$ cat src/rtl/global_defs.sv
// Shared types, timing constants and address-decode positions for the DRAM command scheduler.
// Latency: none, this file holds definitions only.
// Backpressure: none.
package global_defs;

  localparam int ADDRESS_WIDTH = 33;
  localparam int QUEUE_DEPTH   = 16;
  localparam int Q_COUNT_W     = $clog2(QUEUE_DEPTH + 1);

  // DRAM timing in core clock cycles
  localparam int tRCD   = 24;
  localparam int tCL    = 24;
  localparam int tCWL   = 20;
  localparam int tBURST = 4;
  localparam int tWR    = 20;
  localparam int tRAS   = 52;
  localparam int tRP    = 24;

  // Byte-address decode positions; bits below COLLO_LSB select bytes within a burst beat
  localparam int ROW_MSB   = 32;
  localparam int ROW_LSB   = 18;
  localparam int COLHI_MSB = 17;
  localparam int COLHI_LSB = 10;
  localparam int BANK_MSB  = 9;
  localparam int BANK_LSB  = 8;
  localparam int BG_MSB    = 7;
  localparam int BG_LSB    = 6;
  localparam int COLLO_MSB = 5;
  localparam int COLLO_LSB = 3;

  typedef enum logic [1:0] {READ, WRITE, IFETCH, NOP} parsed_op_t;
  typedef enum logic [2:0] {DESEL, ACT, RD, WR, PRE} dram_cmd_t;
  typedef enum logic [2:0] {
    IDLE, ACTIVATE, WAIT_RCD, COLUMN, WAIT_DATA, PRECHARGE, WAIT_RP
  } sched_states_t;

  typedef struct packed {
    parsed_op_t                 op;
    logic [ADDRESS_WIDTH-1:0]   addr;
  } req_t;

  typedef struct packed {
    logic [1:0]  bg;
    logic [1:0]  bank;
    logic [14:0] row;
    logic [10:0] col;
  } dram_fields_t;

  function automatic int imax(input int a, input int b);
    return (a > b) ? a : b;
  endfunction

  // Offset of PRE from ACT: row must stay open for tRAS and until the data burst (plus write recovery) is done
  localparam int RD_PRE_OFS = imax(tRAS, tRCD + tCL + tBURST);
  localparam int WR_PRE_OFS = imax(tRAS, tRCD + tCWL + tBURST + tWR);

  // A WAIT state exits on the cycle its counter reads 0, so a state of N cycles loads N-1.
  // Every wait spans the gap between two one-cycle command states, hence the extra -1.
  localparam int CNT_W = 7;
  localparam logic [CNT_W-1:0] LOAD_RCD   = CNT_W'(tRCD - 2);
  localparam logic [CNT_W-1:0] LOAD_RDATA = CNT_W'(RD_PRE_OFS - tRCD - 2);
  localparam logic [CNT_W-1:0] LOAD_WDATA = CNT_W'(WR_PRE_OFS - tRCD - 2);
  localparam logic [CNT_W-1:0] LOAD_RP    = CNT_W'(tRP - 2);

  // Split a byte address into DRAM coordinates; column is {col_hi, col_lo}
  function automatic dram_fields_t decode_addr(input logic [ADDRESS_WIDTH-1:COLLO_LSB] a);
    dram_fields_t f;
    f.row  = a[ROW_MSB:ROW_LSB];
    f.bank = a[BANK_MSB:BANK_LSB];
    f.bg   = a[BG_MSB:BG_LSB];
    f.col  = {a[COLHI_MSB:COLHI_LSB], a[COLLO_MSB:COLLO_LSB]};
    return f;
  endfunction

endpackage

$ cat src/rtl/req_fifo.sv
// In-order request queue with head-of-queue lookahead and simultaneous push/pop.
// Latency: a push is visible in count and at the head one cycle after the push edge.
// Backpressure: push while full is ignored unless a pop happens in the same cycle.
module req_fifo
  import global_defs::*;
#(
  parameter int  DEPTH = QUEUE_DEPTH,
  parameter type T     = req_t
) (
  input  logic                         clk,
  input  logic                         rst_n,
  input  logic                         i_push,
  input  T                             i_push_dat,
  input  logic                         i_pop,
  output T                             o_head_dat,
  output logic [$clog2(DEPTH+1)-1:0]   o_count,
  output logic                         o_full,
  output logic                         o_empty
);

  localparam int PTR_W = $clog2(DEPTH);
  localparam int CNT_W_F = $clog2(DEPTH + 1);

  T                    r_mem [DEPTH];
  logic [PTR_W-1:0]    r_wr_ptr;
  logic [PTR_W-1:0]    r_rd_ptr;
  logic [CNT_W_F-1:0]  r_count;
  logic                w_do_push;
  logic                w_do_pop;

  assign o_full     = (r_count == CNT_W_F'(DEPTH));
  assign o_empty    = (r_count == '0);
  assign o_count    = r_count;
  assign o_head_dat = r_mem[r_rd_ptr];
  assign w_do_pop   = i_pop && !o_empty;
  // A pop in the same cycle frees the slot the push needs
  assign w_do_push  = i_push && (!o_full || w_do_pop);

  function automatic logic [PTR_W-1:0] next_ptr(input logic [PTR_W-1:0] p);
    return (p == PTR_W'(DEPTH - 1)) ? '0 : p + 1'b1;
  endfunction

  // Storage write; contents need no reset since count gates every read
  always_ff @(posedge clk) begin
    if (w_do_push) begin
      r_mem[r_wr_ptr] <= i_push_dat;
    end
  end

  // Pointer and occupancy bookkeeping
  always_ff @(posedge clk) begin
    if (!rst_n) begin
      r_wr_ptr <= '0;
      r_rd_ptr <= '0;
      r_count  <= '0;
    end else begin
      if (w_do_push) r_wr_ptr <= next_ptr(r_wr_ptr);
      if (w_do_pop)  r_rd_ptr <= next_ptr(r_rd_ptr);
      case ({w_do_push, w_do_pop})
        2'b10:   r_count <= r_count + 1'b1;
        2'b01:   r_count <= r_count - 1'b1;
        default: r_count <= r_count;
      endcase
    end
  end

endmodule

$ cat src/rtl/dram_scheduler.sv
// Closed-page, in-order DRAM command scheduler: queues parsed requests and issues ACT/RD|WR/PRE per request.
// Latency: ACT one cycle after the request reaches an idle queue head; column at +tRCD, PRE at +52 (read) / +68 (write).
// Backpressure: none upstream; requests arriving at a full queue are dropped and flagged in sticky overflow.
module dram_scheduler
  import global_defs::*;
(
  input  logic                       clk,
  input  logic                       rst_n,
  input  logic                       op_ready_s,
  input  parsed_op_t                 opcode,
  input  logic [ADDRESS_WIDTH-1:0]   address,
  output logic                       cmd_valid,
  output dram_cmd_t                  cmd,
  output logic [1:0]                 cmd_bg,
  output logic [1:0]                 cmd_bank,
  output logic [14:0]                cmd_row,
  output logic [10:0]                cmd_col,
  output logic [Q_COUNT_W-1:0]       q_count,
  output logic                       q_full,
  output logic                       overflow,
  output sched_states_t              state
);

  logic                   r_op_ready_q;
  logic                   r_overflow;
  sched_states_t          r_state;
  logic                   r_cmd_valid;
  dram_cmd_t              r_cmd;
  dram_fields_t           r_fields;
  logic [CNT_W-1:0]       r_cnt;
  logic                   r_is_write;

  logic                   w_rise;
  logic                   w_push;
  logic                   w_pop;
  req_t                   w_push_dat;
  req_t                   w_head;
  logic [Q_COUNT_W-1:0]   w_count;
  logic                   w_full;
  logic                   w_empty;
  logic                   w_unused_lsbs;

  assign w_rise     = op_ready_s && !r_op_ready_q;
  assign w_push     = w_rise && (opcode != NOP);
  assign w_pop      = (r_state == IDLE) && !w_empty;
  assign w_push_dat = '{op: opcode, addr: address};
  // Byte-within-beat bits travel with the request but never reach the DRAM
  assign w_unused_lsbs = ^w_head.addr[COLLO_LSB-1:0];

  req_fifo #(
    .DEPTH (QUEUE_DEPTH),
    .T     (req_t)
  ) u_req_fifo (
    .clk        (clk),
    .rst_n      (rst_n),
    .i_push     (w_push),
    .i_push_dat (w_push_dat),
    .i_pop      (w_pop),
    .o_head_dat (w_head),
    .o_count    (w_count),
    .o_full     (w_full),
    .o_empty    (w_empty)
  );

  // Strobe history resets high so a strobe already asserted during reset is not seen as a new request
  always_ff @(posedge clk) begin
    if (!rst_n) r_op_ready_q <= 1'b1;
    else        r_op_ready_q <= op_ready_s;
  end

  // Sticky overflow: a push lost to a full queue with no pop to make room
  always_ff @(posedge clk) begin
    if (!rst_n)                            r_overflow <= 1'b0;
    else if (w_push && w_full && !w_pop)   r_overflow <= 1'b1;
  end

  // Scheduler FSM with registered command and address-field outputs
  always_ff @(posedge clk) begin
    if (!rst_n) begin
      r_state     <= IDLE;
      r_cmd_valid <= 1'b0;
      r_cmd       <= DESEL;
      r_fields    <= '0;
      r_cnt       <= '0;
      r_is_write  <= 1'b0;
    end else begin
      r_cmd_valid <= 1'b0;
      r_cmd       <= DESEL;
      case (r_state)
        IDLE: begin
          if (w_pop) begin
            r_state     <= ACTIVATE;
            r_cmd_valid <= 1'b1;
            r_cmd       <= ACT;
            r_fields    <= decode_addr(w_head.addr[ADDRESS_WIDTH-1:COLLO_LSB]);
            r_is_write  <= (w_head.op == WRITE);
          end
        end
        ACTIVATE: begin
          r_state <= WAIT_RCD;
          r_cnt   <= LOAD_RCD;
        end
        WAIT_RCD: begin
          if (r_cnt == '0) begin
            r_state     <= COLUMN;
            r_cmd_valid <= 1'b1;
            r_cmd       <= r_is_write ? WR : RD;
          end else begin
            r_cnt <= r_cnt - 1'b1;
          end
        end
        COLUMN: begin
          r_state <= WAIT_DATA;
          r_cnt   <= r_is_write ? LOAD_WDATA : LOAD_RDATA;
        end
        WAIT_DATA: begin
          if (r_cnt == '0) begin
            r_state     <= PRECHARGE;
            r_cmd_valid <= 1'b1;
            r_cmd       <= PRE;
          end else begin
            r_cnt <= r_cnt - 1'b1;
          end
        end
        PRECHARGE: begin
          r_state <= WAIT_RP;
          r_cnt   <= LOAD_RP;
        end
        WAIT_RP: begin
          if (r_cnt == '0) r_state <= IDLE;
          else             r_cnt   <= r_cnt - 1'b1;
        end
        default: r_state <= IDLE;
      endcase
    end
  end

  assign cmd_valid = r_cmd_valid;
  assign cmd       = r_cmd;
  assign cmd_bg    = r_fields.bg;
  assign cmd_bank  = r_fields.bank;
  assign cmd_row   = r_fields.row;
  assign cmd_col   = r_fields.col;
  assign q_count   = w_count;
  assign q_full    = w_full;
  assign overflow  = r_overflow;
  assign state     = r_state;

endmodule

$ cat config.mk
export PLATFORM = ihp-sg13g2
export DESIGN_NAME = dram_scheduler
export DESIGN_NICKNAME = d
export VERILOG_FILES = /design/src/rtl/global_defs.sv /design/src/rtl/req_fifo.sv /design/src/rtl/dram_scheduler.sv
export SDC_FILE = /design/constraint.sdc
export NUM_CORES = 1
export LEC_CHECK = 0
export BUFFER_PORTS_ARGS = -buffer_cell sg13g2_buf_2
export CAP_MARGIN = 15
export CORE_ASPECT_RATIO = 1.1
export CORE_UTILIZATION = 60
export CTS_CLUSTER_DIAMETER = 120
export DETAILED_ROUTE_END_ITERATION = 7
export PLACE_DENSITY = 0.87
export RECOVER_POWER = 100
export SLEW_MARGIN = 30
export SYNTH_ARGS = -nofsm -noshare
export SYNTH_HDL_FRONTEND = slang
export SYNTH_HIERARCHICAL = 1
export SYNTH_SLANG_ARGS = --single-unit
$ cat constraint.sdc
create_clock -name clk -period 3 [get_ports clk]
set_input_delay 0.15 -clock clk [delete_from_list [all_inputs] [get_ports clk]]
set_output_delay 0.15 -clock clk [all_outputs]
set_load 0.1 [all_outputs]
== Word-level counts from Yosys, hierarchy flattened ==
Memory sizes are Yosys's and may differ from the RTL's. A register that Yosys moved wholly into a read port is not among the register bits.
Index checks and enable logic that the tools add are counted.

* Register bits after elaboration: 60
* RAM bits: 560
* Output and inout port bits: 44
* Word-level logic and storage cells: 84
* Memories kept: 1

* Add/sub/neg operators: 5
* Eq/ne operators: 18
* Mux-type cells: 23
* Reduce and logical (&&, ||, !) cells: 23

{| class="wikitable"
|+ Memories
! memory !! words !! width !! rd ports !! clocked after Yosys merged registers in !! wr ports !! RTL line !! text
|-
| u_req_fifo.r_mem || 16 || 35 || 1 || 1 || 1 || req_fifo.sv:24 || <nowiki>T r_mem [DEPTH];</nowiki>
|}

{| class="wikitable"
|+ Operators with widths
! cell !! number
|-
| $pmux W3 S7 || 1
|-
| $pmux W7 S3 || 1
|-
| $mux W4 || 4
|-
| $mux W3 || 5
|-
| $ne A2 B2 Y1 const B || 5
|-
| $pmux W5 S2 || 1
|-
| $eq A3 B3 Y1 const B || 3
|-
| $pmux W3 S3 || 1
|-
| $add A4 B1 Y4 const B || 2
|-
| $eq A4 B4 Y1 const B || 2
|-
| $logic_and A1 B1 Y1 || 7
|-
| $logic_not A7 Y1 || 1
|-
| $mux W7 || 1
|-
| $sub A7 B1 Y7 const B || 1
|-
| $eq A3 B2 Y1 const B || 2
|-
| $mux W1 || 6
|-
| $mux W6 || 1
|-
| $add A5 B1 Y5 const B || 1
|-
| $eq A5 B5 Y1 const B || 1
|-
| $logic_not A5 Y1 || 1
|-
| $sub A5 B1 Y5 const B || 1
|-
| $eq A2 B1 Y1 const B || 2
|-
| $logic_not A1 Y1 || 4
|-
| $reduce_and A2 Y1 || 2
|-
| other kinds (12) || 13
|}

== Depth between registers and ports, before layout ==
Gate-level depths: netlist of the first run.

* Depth after elaboration: 8
* Depth in mapped cells: 17

== Cells and area by module ==
The synthesis of the first run kept the hierarchy.

{| class="wikitable"
|+ Modules (own cells, without submodules)
! module !! instances !! cells an instance !! area each (um2) !! sequential area each (um2)
|-
| req_fifo || 1 || 1700 || 49831.6 || 28266.5
|-
| dram_scheduler || 1 || 227 || 3959.0 || 2302.5
|}

== Worst setup path after synthesis of the first run ==
Ideal clock, no wire load.

* Path type: register to register
* From: register u_req_fifo.r_count[0], in the netlist u_req_fifo/o_count[0]
* To: memory u_req_fifo/r_mem[7][10] in the netlist's numbering
* Library setup time: 122 ps
* Arrival: 2123 ps
* Required time: 2878 ps
* Slack: 755 ps
* Stages on the path, launching flop included: 18
* Path buffers: 9
* Period minus slack after synthesis: 2245 ps
* Cell sequence: dfrbpq_1 -> buf_16 -> nor4_2 -> buf_8 -> nand2_1 -> inv_1 -> nor4_2 -> buf_2 -> buf_2 -> buf_8 -> nor2b_1 -> buf_4 -> a21o_2 -> buf_8 -> or2_2 -> buf_16 -> buf_16 -> mux2_1

* Longest elaborated chain between the ends: 8

{| class="wikitable"
|+ RTL lines
! item !! RTL line !! text
|-
| start, declared || req_fifo.sv:27 || <nowiki>logic [CNT_W_F-1:0] r_count;</nowiki>
|-
| start signal, assigned || req_fifo.sv:60 || <nowiki>2'b10: r_count <= r_count + 1'b1;</nowiki>
|-
| start signal, assigned || req_fifo.sv:61 || <nowiki>2'b01: r_count <= r_count - 1'b1;</nowiki>
|-
| start signal, assigned || req_fifo.sv:62 || <nowiki>default: r_count <= r_count;</nowiki>
|-
| $logic_not A5 Y1 || req_fifo.sv:32 || <nowiki>assign o_empty = (r_count == '0);</nowiki>
|-
| net w_empty || dram_scheduler.sv:40 || <nowiki>logic w_empty;</nowiki>
|-
| $logic_not A1 Y1 || dram_scheduler.sv:45 || <nowiki>assign w_pop = (r_state == IDLE) && !w_empty;</nowiki>
|-
| $logic_and A1 B1 Y1 || dram_scheduler.sv:45 ||
|-
| net w_pop || dram_scheduler.sv:35 || <nowiki>logic w_pop;</nowiki>
|-
| $logic_and A1 B1 Y1 || req_fifo.sv:35 || <nowiki>assign w_do_pop = i_pop && !o_empty;</nowiki>
|-
| $logic_or A1 B1 Y1 || req_fifo.sv:37 || <nowiki>assign w_do_push = i_push && (!o_full || w_do_pop);</nowiki>
|-
| $logic_and A1 B1 Y1 || req_fifo.sv:37 ||
|-
| $mux W1 || req_fifo.sv:45 || <nowiki>if (w_do_push) begin</nowiki>
|-
| $mux W1 (implied by the code) || req_fifo.sv:46 || <nowiki>r_mem[r_wr_ptr] <= i_push_dat;</nowiki>
|-
| end, declared || req_fifo.sv:24 ||
|}

The timed path passes the listed nets, and every way through them passes these cells.

== Worst setup path in the final report of the first run ==
* From: register u_req_fifo.r_count[0], in the netlist u_req_fifo/o_count[0]
* To: memory u_req_fifo/r_mem[13][16] in the netlist's numbering

* Longest elaborated chain between the ends: 8

{| class="wikitable"
|+ RTL lines
! item !! RTL line
|-
| $logic_not A5 Y1 (*) || req_fifo.sv:32
|-
| net w_empty || dram_scheduler.sv:40
|-
| $logic_not A1 Y1 (*) || req_fifo.sv:35, dram_scheduler.sv:45
|-
| $logic_and A1 B1 Y1 || dram_scheduler.sv:45
|-
| $logic_and A1 B1 Y1 (*) || req_fifo.sv:35
|-
| $logic_or A1 B1 Y1 (*) || req_fifo.sv:37
|-
| $logic_and A1 B1 Y1 (*) || req_fifo.sv:37
|-
| $mux W1 (*) || req_fifo.sv:45
|-
| $mux W1 (implied by the code) (*) || req_fifo.sv:46
|}

The timed path passes the listed nets; every way through them passes the cells marked *.

==> flow_metrics.env, run 1 <==
export IMPL_violations="fanout limit"
export IMPL_wl_metal2_mm=49.2
export IMPL_syn_area_per_cell_um2=27.7
export IMPL_vias=16200
export IMPL_cts_setup_buffers=0
export IMPL_drt_total_wl_mm=89.0
export IMPL_ir_worst_vdd_uv=6300
export IMPL_final_nets=2618
export IMPL_route_metal4_wl_mm=2.31
export IMPL_whs_path_depth=2
export IMPL_power_density_nw_per_um2=322
export IMPL_finalSetupViolCount=0
export IMPL_antenna_found_initial=1
export IMPL_metal3_length_mm=37.4
export IMPL_grt_pass1_vias=17500
export IMPL_overflow=0
export IMPL_drc_errors=0
export IMPL_worst_hold_path_type="in2reg"
export IMPL_core_area_um2=82000
export IMPL_post_cts_resized=0
export IMPL_worst_ep_arrival_time_ns=2.80
export IMPL_viasPerCell=6.25
export IMPL_area_delta_synth_final_pct=14.1
export IMPL_diodes=0
export IMPL_r2r_cells=10
export IMPL_clock_latency_ns=0.32
export IMPL_p_leak_nw=1990
export IMPL_status="finished with violations"
export IMPL_slew_headroom_pct=66.8
export IMPL_dieArea_um2=105000
export IMPL_cp_required_ns=3.20
export IMPL_worstSetupPathType="reg2reg"
export IMPL_drv_fanout=1
export IMPL_cts_buffer_depth=3
export IMPL_firstDrtPassIters=5
export IMPL_yosysWarningCount=4
export IMPL_startpoint_type="flip-flop"
export IMPL_drv_cap=0
export IMPL_grt_pass1_wl_mm=135
export IMPL_layout_drive_gt1_share_pct=5.72
export IMPL_wl_per_cell_um=34.4
export IMPL_dp_hpwl_mm=62.7
export IMPL_cts_reportedPaths_clkPinSlew_ns=0.02
export IMPL_gp_congestion=0.490
export IMPL_crit_fanout=8
export IMPL_grt_max_degree=17
export IMPL_cts_made_buffers=89
export IMPL_crit_path_end_kind="flip-flop"
export IMPL_initial_core_util_pct=61.0
export IMPL_fp_dieW_um=310
export IMPL_rows=79
export IMPL_cts_root_buffer="buf_16"
export IMPL_post_route_period_util_pct=86.9
export IMPL_hold_viol_final=0
export IMPL_numClockSinks=576
export IMPL_r2r_slack_ns=0.39
export IMPL_grt_util_all_layers_pct=11.0
export IMPL_fmax_mhz=384
export IMPL_skew_ns=0.00742
export IMPL_finalSetupTns_ns=0
export IMPL_period_needed_ns=2.61
export IMPL_tightest_slew_ns=0.833
export IMPL_detail_route_antenna_nets=0
export IMPL_die_y_um=338
export IMPL_synth_area_um2=50000
export IMPL_drt_iter0_markers=786
export IMPL_finalInstanceArea_um2=57000
export IMPL_ioPinCount=82
export IMPL_n_tap_cell=0
export IMPL_cts_tree="built"
export IMPL_numPortBuffers=78
export IMPL_netlist_instances=1804
export IMPL_hold_buffers=12
export IMPL_final_max_slew_violation_count=0
export IMPL_htreeDepth=4
export IMPL_rsz0062_at_grt="no"
export IMPL_place_area_um2=52600
==> state kept, by name (all words and copies together) (netlist names), 2 cells and up, named ones only <==
name,flops
cmd_col,11
u_req_fifo/r_mem,512
cmd_bank,2
cmd_bg,2
state,3
u_req_fifo/r_rd_ptr,4
cmd,3
u_req_fifo/o_count,5
u_req_fifo/r_wr_ptr,4
cmd_row,15
r_cnt,7
==> final timing paths <==
| check | end | start |
|---|---|---|
| worst max-delay path | u_req_fifo/r_mem[13][16] | u_req_fifo/o_count[0] |
| worst min-delay path | u_req_fifo/r_mem[4][19] | address[19] |
| worst max register to register | u_req_fifo/r_mem[13][16] | u_req_fifo/o_count[0] |
| worst min register to register | cmd_col[9] | cmd_col[9] |
==> cells in the final DEF (no fill, tap or decap), types with 4 or more instances in the layout <==
master / count
and2_1: 7
a21oi_1: 55
dfrbpq_1: 576
buf_2: 35
xnor2_1: 4
nand2b_1: 40
nor2_1: 22
tiehi: 576
buf_1: 268
nand3_1: 8
mux2_1: 517
buf_4: 4
mux4_1: 128
a221oi_1: 4
nand2_1: 79
nor2b_1: 14
nor4_1: 6
a22oi_1: 66
buf_16: 97
dlygate4sd3_1: 12
inv_1: 15
o21ai_1: 10
or3_1: 4
or2_1: 4
a21o_1: 4
nand4_1: 4
nor3_1: 7
==> critical path: stages (launching register included) <==
cell and delay, ns:
dfrbpq_1 0.21, nor4_1 0.40, nand2_1 0.21, inv_1 0.08
nor4_1 0.07, nor2b_1 0.24, a21oi_1 0.19, nand2_1 0.32
buf_1 0.23, buf_1 0.31, mux2_1 0.23
==> through the flow <==
step / total power [W] / util [%] / instances / hold WS, ns / setup slack, ns
after floorplan: 0.0113 / - / 2378 / 0.223 / 0.760
after global placement: 0.0114 / 64.2 / 2477 / 0.289 / 0.685
after detailed placement: 0.0114 / 64.2 / 2477 / 0.299 / 0.647
after CTS: 0.0183 / 69.8 / 2586 / 0.000292 / 0.600
after global routing: 0.0187 / 69.6 / 2586 / 0.0000770 / 0.192
final: 0.0184 / 69.6 / 2586 / 0.0390 / 0.393
==> report_power, final <==
| part | total (W) | internal [W] | switching, W |
|---|---|---|---|
| sequential | 0.0108 | 0.0107 | 0.0000789 |
| clock | 0.00698 | 0.00469 | 0.00229 |
| combinational | 0.000622 | 0.000277 | 0.000345 |
==> per-layer routing <==
layer	up-vias	GRT usage, %	part of all wire [%]
Metal2	7716	28.4	55
Metal4	4	0.226	2.6
Metal5	-	0	0.028
Metal3	322	16.6	42
Metal1	8131	-	-
==> final cells by class <==
| type | instances | area (um^2) |
|---|---|---|
| timing repair buffer | 319 | 2520 |
| multi-input combinational | 1002 | 17600 |
| tie | 576 | 4180 |
| inverter | 16 | 88.9 |
| sequential | 576 | 28200 |
| clock buffer | 97 | 4400 |
| fill | 3223 | 25000 |
Note: power is estimated with default switching activity, not from simulation.
==> run 2: changes to the inputs <==
--- a/config.mk
+++ b/config.mk
@@ -5,13 +5,13 @@
 export SDC_FILE = /design/constraint.sdc
 export NUM_CORES = 1
 export LEC_CHECK = 0
-export BUFFER_PORTS_ARGS = -buffer_cell sg13g2_buf_2
 export CAP_MARGIN = 15
 export CORE_ASPECT_RATIO = 1.1
 export CORE_UTILIZATION = 60
 export CTS_CLUSTER_DIAMETER = 120
 export DETAILED_ROUTE_END_ITERATION = 7
-export PLACE_DENSITY = 0.87
+export DONT_BUFFER_PORTS = 1
+export PLACE_DENSITY = 0.86
 export RECOVER_POWER = 100
 export SLEW_MARGIN = 30
 export SYNTH_ARGS = -nofsm -noshare
==> run 2 against run 1 <==
Against the previous run: the flow still finishes with violations (fanout limit); combinational power down 3%; core utilization down 0.13 points; sequential cell count unchanged; global-route usage down 0.22 points; non-clock buffer count down 33; register-to-register slack better by 0.11 ns; worst hold slack better by 0.024 ns; critical endpoint is now u_req_fifo/r_mem[15][18]; largest cell class unchanged.
==> flow_metrics.env, run 2 (synthesis gave the netlist of run 1 again) <==
export IMPL_rows=79
export IMPL_drv_cap=0
export IMPL_initial_core_util_pct=61.0
export IMPL_finalSetupTns_ns=0
export IMPL_slew_headroom_pct=71.6
export IMPL_cts_made_buffers=89
export IMPL_grt_pass1_wl_mm=132
export IMPL_fmax_mhz=401
export IMPL_dieArea_um2=105000
export IMPL_power_density_nw_per_um2=322
export IMPL_wl_per_cell_um=34.8
export IMPL_violations="fanout limit"
export IMPL_skew_ns=0.00937
export IMPL_layout_drive_gt1_share_pct=4.62
export IMPL_drc_errors=0
export IMPL_path_cells="buf_1 -> nor2b_1 -> a21o_1 -> nor2_1 -> buf_1 -> buf_1 -> mux2_1"
export IMPL_worstSetupPathType="reg2reg"
export IMPL_core_area_um2=82000
export IMPL_cts_buffer_depth=3
export IMPL_numPortBuffers=0
export IMPL_vias=16100
export IMPL_worst_hold_path_type="in2reg"
export IMPL_drt_iter0_markers=958
export IMPL_antenna_found_initial=1
export IMPL_crit_fanout=8
export IMPL_post_cts_resized=0
export IMPL_worst_ep_arrival_time_ns=2.69
export IMPL_startpoint_type="flip-flop"
export IMPL_r2r_cells=7
export IMPL_grt_max_degree=17
export IMPL_grt_pass1_vias=16900
export IMPL_layoutNonFillerInstCount=2553
export IMPL_numClockSinks=576
export IMPL_max_flop_register="u_req_fifo/r_mem"
export IMPL_diodes=0
export IMPL_drv_fanout=1
export IMPL_power_w=0.0183
export IMPL_n_tap_cell=0
export IMPL_detail_route_antenna_nets=0
export IMPL_nFillCells=3150
export IMPL_placed_cells=2357
export IMPL_p_leak_nw=2020
export IMPL_clock_latency_ns=0.32
export IMPL_hold_start="rst_n"
export IMPL_dp_hpwl_mm=60.8
export IMPL_whs_path_depth=2
export IMPL_cts_reportedPaths_clkPinSlew_ns=0.02
export IMPL_finalInstanceArea_um2=56900
export IMPL_whs_endpoint="u_req_fifo/r_rd_ptr[3]"
export IMPL_final_nets=2585
export IMPL_overflow=0
export IMPL_hold_buffers=34
export IMPL_grt_util_all_layers_pct=10.8
export IMPL_whs_ns=0.0633
export IMPL_mostFrequentLayoutCells="576 x dfrbpq_1, 576 x tiehi, 517 x mux2_1"
export IMPL_largest_reg_flops=512
export IMPL_finalSetupViolCount=0
export IMPL_cpMostUsedCell="buf_1"
export IMPL_crit_path_end_kind="flip-flop"
export IMPL_firstDrtPassIters=5
export IMPL_r2r_start="u_req_fifo/o_count[4]"
export IMPL_fp_dieW_um=310
export IMPL_cp_required_ns=3.20
export IMPL_tightest_slew_ns=0.713
export IMPL_drt_total_wl_mm=88.8
export IMPL_period_needed_ns=2.49
export IMPL_rsz0062_at_grt="no"
export IMPL_cts_tree="built"
export IMPL_r2r_slack_ns=0.51
export IMPL_gp_congestion=0.482
export IMPL_viasPerCell=6.32
export IMPL_area_delta_synth_final_pct=13.9
export IMPL_cpMaxStageDelayCell="nor2_1"
export IMPL_die_y_um=338
export IMPL_status="finished with violations"
export IMPL_ir_worst_vdd_uv=7970
export IMPL_cts_root_buffer="buf_16"
export IMPL_post_route_period_util_pct=83.1
export IMPL_r2r_end="u_req_fifo/r_mem[15][18]"
export IMPL_htreeDepth=4
export IMPL_cts_setup_buffers=0
export IMPL_hold_viol_final=0
export IMPL_final_max_slew_violation_count=0
export IMPL_ioPinCount=82
export IMPL_max_stage_delay_ns=0.49
export IMPL_place_area_um2=51600
run 2: changes by cell type in the layout (fill, tap and decap cells not counted), moves of 3 or more:
| cell | delta |
|---|---|
| buf_2 | -26 |
| dlygate4sd3_1 | +22 |
| buf_4 | -3 |
| buf_1 | -26 |
run 2: worst max-delay path by stage:
stage | start | to | slack, ns | depth (start not counted)
2_1_floorplan | u_req_fifo/o_count[0] | u_req_fifo/r_mem[7][10] | 0.76 | 17
3_3_place_gp | u_req_fifo/o_count[4] | u_req_fifo/r_mem[1][15] | 0.77 | 6
3_5_place_dp | u_req_fifo/o_count[4] | u_req_fifo/r_mem[13][23] | 0.73 | 6
4_1_cts | u_req_fifo/o_count[4] | u_req_fifo/r_mem[0][23] | 0.69 | 7
5_1_grt | u_req_fifo/o_count[1] | u_req_fifo/r_mem[15][17] | 0.27 | 10
6_report | u_req_fifo/o_count[4] | u_req_fifo/r_mem[15][18] | 0.51 | 7
run 2: per-layer routing:
| layer | vias to the layer above | track usage (%) | routed length [um] |
|---|---|---|---|
| Metal1 | 8073 | - | - |
| Metal2 | 7648 | 28.0 | 48900 |
| Metal3 | 405 | 16.1 | 37100 |
| Metal4 | 6 | 0.271 | 2720 |
| Metal5 | - | 0 | 47 |
run 2: worst max-delay path: cells and delay by family, from the launching register on:
family / cells / cell delay [ns]
AND/OR/NAND/NOR: 2 / 0.73
buffers and inverters: 3 / 1.03
multiplexers: 1 / 0.21
AO/OA/AOI/OAI: 1 / 0.21
flip-flops: 1 / 0.17
run 2: final cells by class:
| class | count | area (um^2) | area share (%) |
|---|---|---|---|
| repair buffers | 286 | 2410 | 4.23 |
| multi-input cells | 1002 | 17600 | 31.0 |
| inverters | 16 | 87.1 | 0.153 |
| tie cells | 576 | 4180 | 7.34 |
| clock buffers | 97 | 4400 | 7.73 |
| flip-flops and latches | 576 | 28200 | 49.6 |
run 2: metrics by stage:
stage / worst slack [ns] / utilization [%]
floorplan: 0.760 / -
global placement: 0.770 / 63.0
finish: 0.507 / 69.4
global route: 0.269 / 69.4
CTS: 0.693 / 69.0
detailed placement: 0.731 / 63.0
run 2: power by group:
group / total [W] / switching (W) / internal [W]
combinational: 0.000604 / 0.000323 / 0.000280
sequential: 0.0108 / 0.0000948 / 0.0107
clock: 0.00696 / 0.00227 / 0.00469
==> run 3: changes to the inputs <==
==> constraint.sdc (replaced) <==
create_clock -name clk -period 2.3 [get_ports clk]
set_input_delay 0.115 -clock clk [delete_from_list [all_inputs] [get_ports clk]]
set_output_delay 0.115 -clock clk [all_outputs]
set_load 0.1 [all_outputs]
==> run 3 against run 2 <==
Against the previous run: clock skew is 0.0025 ns lower; the run still ends with fanout limit unresolved; first-iteration DRC count fell by 1.4%; critical path type unchanged; count of clock-buffer cells in the layout unchanged; global-route usage is 0.24 points higher; combinational power rose by 32%; routed wire length increased by 3.8%; largest cell class unchanged; sequential cell count unchanged; final area rose by 0.64%; non-clock buffer count is 19 higher.
==> flow_metrics.env, run 3 (synthesis gave the netlist of run 1 again) <==
export IMPL_clock_latency_ns=0.32
export IMPL_switching_share_pct=14.9
export IMPL_cts_root_buffer="buf_16"
export IMPL_drt_total_wl_mm=92.2
export IMPL_r2r_cells=9
export IMPL_violations="fanout limit"
export IMPL_n_tap_cell=0
export IMPL_slew_headroom_pct=77.6
export IMPL_place_area_um2=51900
export IMPL_p_seq_share_pct=58.6
export IMPL_worst_ep_arrival_time_ns=2.36
export IMPL_whs_path_depth=5
export IMPL_finalSetupViolCount=0
export IMPL_area_delta_synth_final_pct=14.6
export IMPL_skew_ns=0.00684
export IMPL_mostFrequentLayoutCells="576 x dfrbpq_1, 576 x tiehi, 517 x mux2_1"
export IMPL_drv_fanout=1
export IMPL_fmax_mhz=463
export IMPL_firstDrtPassIters=5
export IMPL_cpMaxStageDelayCell="nand2_1"
export IMPL_r2r_start="u_req_fifo/o_count[2]"
export IMPL_gp_congestion=0.480
export IMPL_wl_per_cell_um=35.9
export IMPL_net_switching_power_w=0.00358
export IMPL_wl_metal2_mm=50.6
export IMPL_nFillCells=3097
export IMPL_power_w=0.0240
export IMPL_htreeDepth=4
export IMPL_metal3_length_mm=38.4
export IMPL_final_nets=2604
export IMPL_numPortBuffers=0
export IMPL_rows=79
export IMPL_drc_errors=0
export IMPL_r2r_slack_ns=0.14
export IMPL_hold_start="op_ready_s"
export IMPL_overflow=0
export IMPL_route_metal4_wl_mm=3.20
export IMPL_cts_tree="built"
export IMPL_vias=16500
export IMPL_hold_viol_final=0
export IMPL_power_density_nw_per_um2=419
export IMPL_path_cells="nor4_2 -> nand2_1 -> inv_1 -> nor4_2 -> nor2b_1 -> a21oi_2 -> nand2_1 -> buf_1 -> mux2_1"
export IMPL_max_flop_register="u_req_fifo/r_mem"
export IMPL_antenna_found_initial=1
export IMPL_numClockSinks=576
export IMPL_post_route_period_util_pct=94.0
export IMPL_cts_made_buffers=89
export IMPL_r2r_end="u_req_fifo/r_mem[13][10]"
export IMPL_tightest_slew_ns=0.562
export IMPL_globalRoute_busiestLayer="Metal2"
export IMPL_cts_reportedPaths_clkPinSlew_ns=0.02
export IMPL_startpoint_type="flip-flop"
export IMPL_finish_utilization_pct=69.9
export IMPL_rsz0062_at_grt="no"
export IMPL_grt_util_all_layers_pct=11.0
export IMPL_finalSetupTns_ns=0
export IMPL_ioPinCount=82
export IMPL_worstSetupPathType="reg2reg"
export IMPL_grt_max_degree=17
export IMPL_worst_hold_path_type="in2reg"
export IMPL_p_leak_nw=2010
export IMPL_period_needed_ns=2.16
export IMPL_grt_pass1_wl_mm=134
export IMPL_crit_fanout=7
export IMPL_use_metal4_pct=0.505
export IMPL_detail_route_antenna_nets=0
export IMPL_max_stage_delay_ns=0.34
export IMPL_grt_pass1_vias=17100
export IMPL_final_max_slew_violation_count=0
export IMPL_cp_required_ns=2.50
export IMPL_initial_core_util_pct=61.0
export IMPL_drt_iter0_markers=945
export IMPL_layout_drive_gt1_share_pct=6.18
export IMPL_intPower_w=0.0204
export IMPL_cts_buffer_depth=3
export IMPL_clkPwrFrac_pct=38.1
export IMPL_largest_reg_flops=512
export IMPL_dieArea_um2=105000
export IMPL_die_y_um=338
export IMPL_whs_endpoint="u_req_fifo/r_wr_ptr[0]"
export IMPL_finalInstanceArea_um2=57300
export IMPL_diodes=0
export IMPL_fp_dieW_um=310
export IMPL_whs_ns=0.252
export IMPL_viasPerCell=6.42
export IMPL_combinationalPowerShare_pct=3.3
export IMPL_drv_cap=0
export IMPL_grt_use_metal2_pct=28.7
export IMPL_crit_path_end_kind="flip-flop"
export IMPL_ir_worst_vdd_uv=7590
export IMPL_dp_hpwl_mm=62.0
export IMPL_status="finished with violations"
export IMPL_core_area_um2=82000
export IMPL_use_metal3_pct=16.3
==> run 3: metrics by stage <==
| step | worst slack [ns] | cells |
|---|---|---|
| 4_1_cts | 0.0338 | 2501 |
| 3_3_place_gp | 0.155 | 2370 |
| 2_1_floorplan | 0.0598 | 2378 |
| 5_1_grt | 0.0130 | 2572 |
| 6_report | 0.139 | 2572 |
| 3_5_place_dp | 0.0436 | 2370 |
==> run 3: per-layer routing <==
metal   vias to the layer above  part of all wire (%)
Metal1                     8105                     -
Metal2                     7954                    55
Metal3                      451                    42
Metal4                       10                   3.5
Metal5                        -                 0.063
==> run 3: critical path: cells and delay by family (launching register included) <==
kind                   cells  cell delay [ns]
buffers and inverters      2             0.43
muxes                      1             0.23
and+or+nand+nor            5             0.99
AOI/OAI and AO/OA          1             0.16
DFF                        1             0.21
==> run 3: how the worst max path moves through the flow <==
stage                     slack (ns)                  endpoint  depth (start not counted)                   from
after floorplan                 0.06   u_req_fifo/r_mem[7][10]                         17  u_req_fifo/o_count[0]
after global placement          0.16  u_req_fifo/r_mem[10][21]                          9  u_req_fifo/o_count[2]
after detailed placement        0.04  u_req_fifo/r_mem[10][16]                          9  u_req_fifo/o_count[2]
after CTS                       0.03  u_req_fifo/r_mem[14][10]                          9  u_req_fifo/o_count[2]
after global routing            0.01  u_req_fifo/r_mem[11][19]                         10  u_req_fifo/o_count[2]
final                           0.14  u_req_fifo/r_mem[13][10]                          9  u_req_fifo/o_count[2]
==> run 3: what timing repair did <==
item	in CTS	in global routing
pin swaps	0	1
hold buffers	34	0
setup buffers	0	3
gates resized for setup	1	2
endpoints found under the hold margin	529	0
endpoints found under the setup margin	8	50
==> run 3: power by group through the flow <==
stage | logic, W | registers [W] | clock network, W
2_1_floorplan | 0.000629 | 0.0141 | 0
4_1_cts | 0.000736 | 0.0140 | 0.00914
6_report | 0.000800 | 0.0141 | 0.00915
5_1_grt | 0.000871 | 0.0141 | 0.00950
3_5_place_dp | 0.000606 | 0.0142 | 0
3_3_place_gp | 0.000596 | 0.0141 | 0
==> run 3: area by class of cell <==
| class | instances | area, um^2 | share of cell area [%] |
|---|---|---|---|
| repair buffers | 305 | 2710 | 4.73 |
| tie cells | 576 | 4180 | 7.30 |
| flip-flops and latches | 576 | 28200 | 49.3 |
| multi-input cells | 1002 | 17700 | 30.9 |
| clock buffers | 97 | 4400 | 7.68 |
| inverters | 16 | 87.1 | 0.152 |
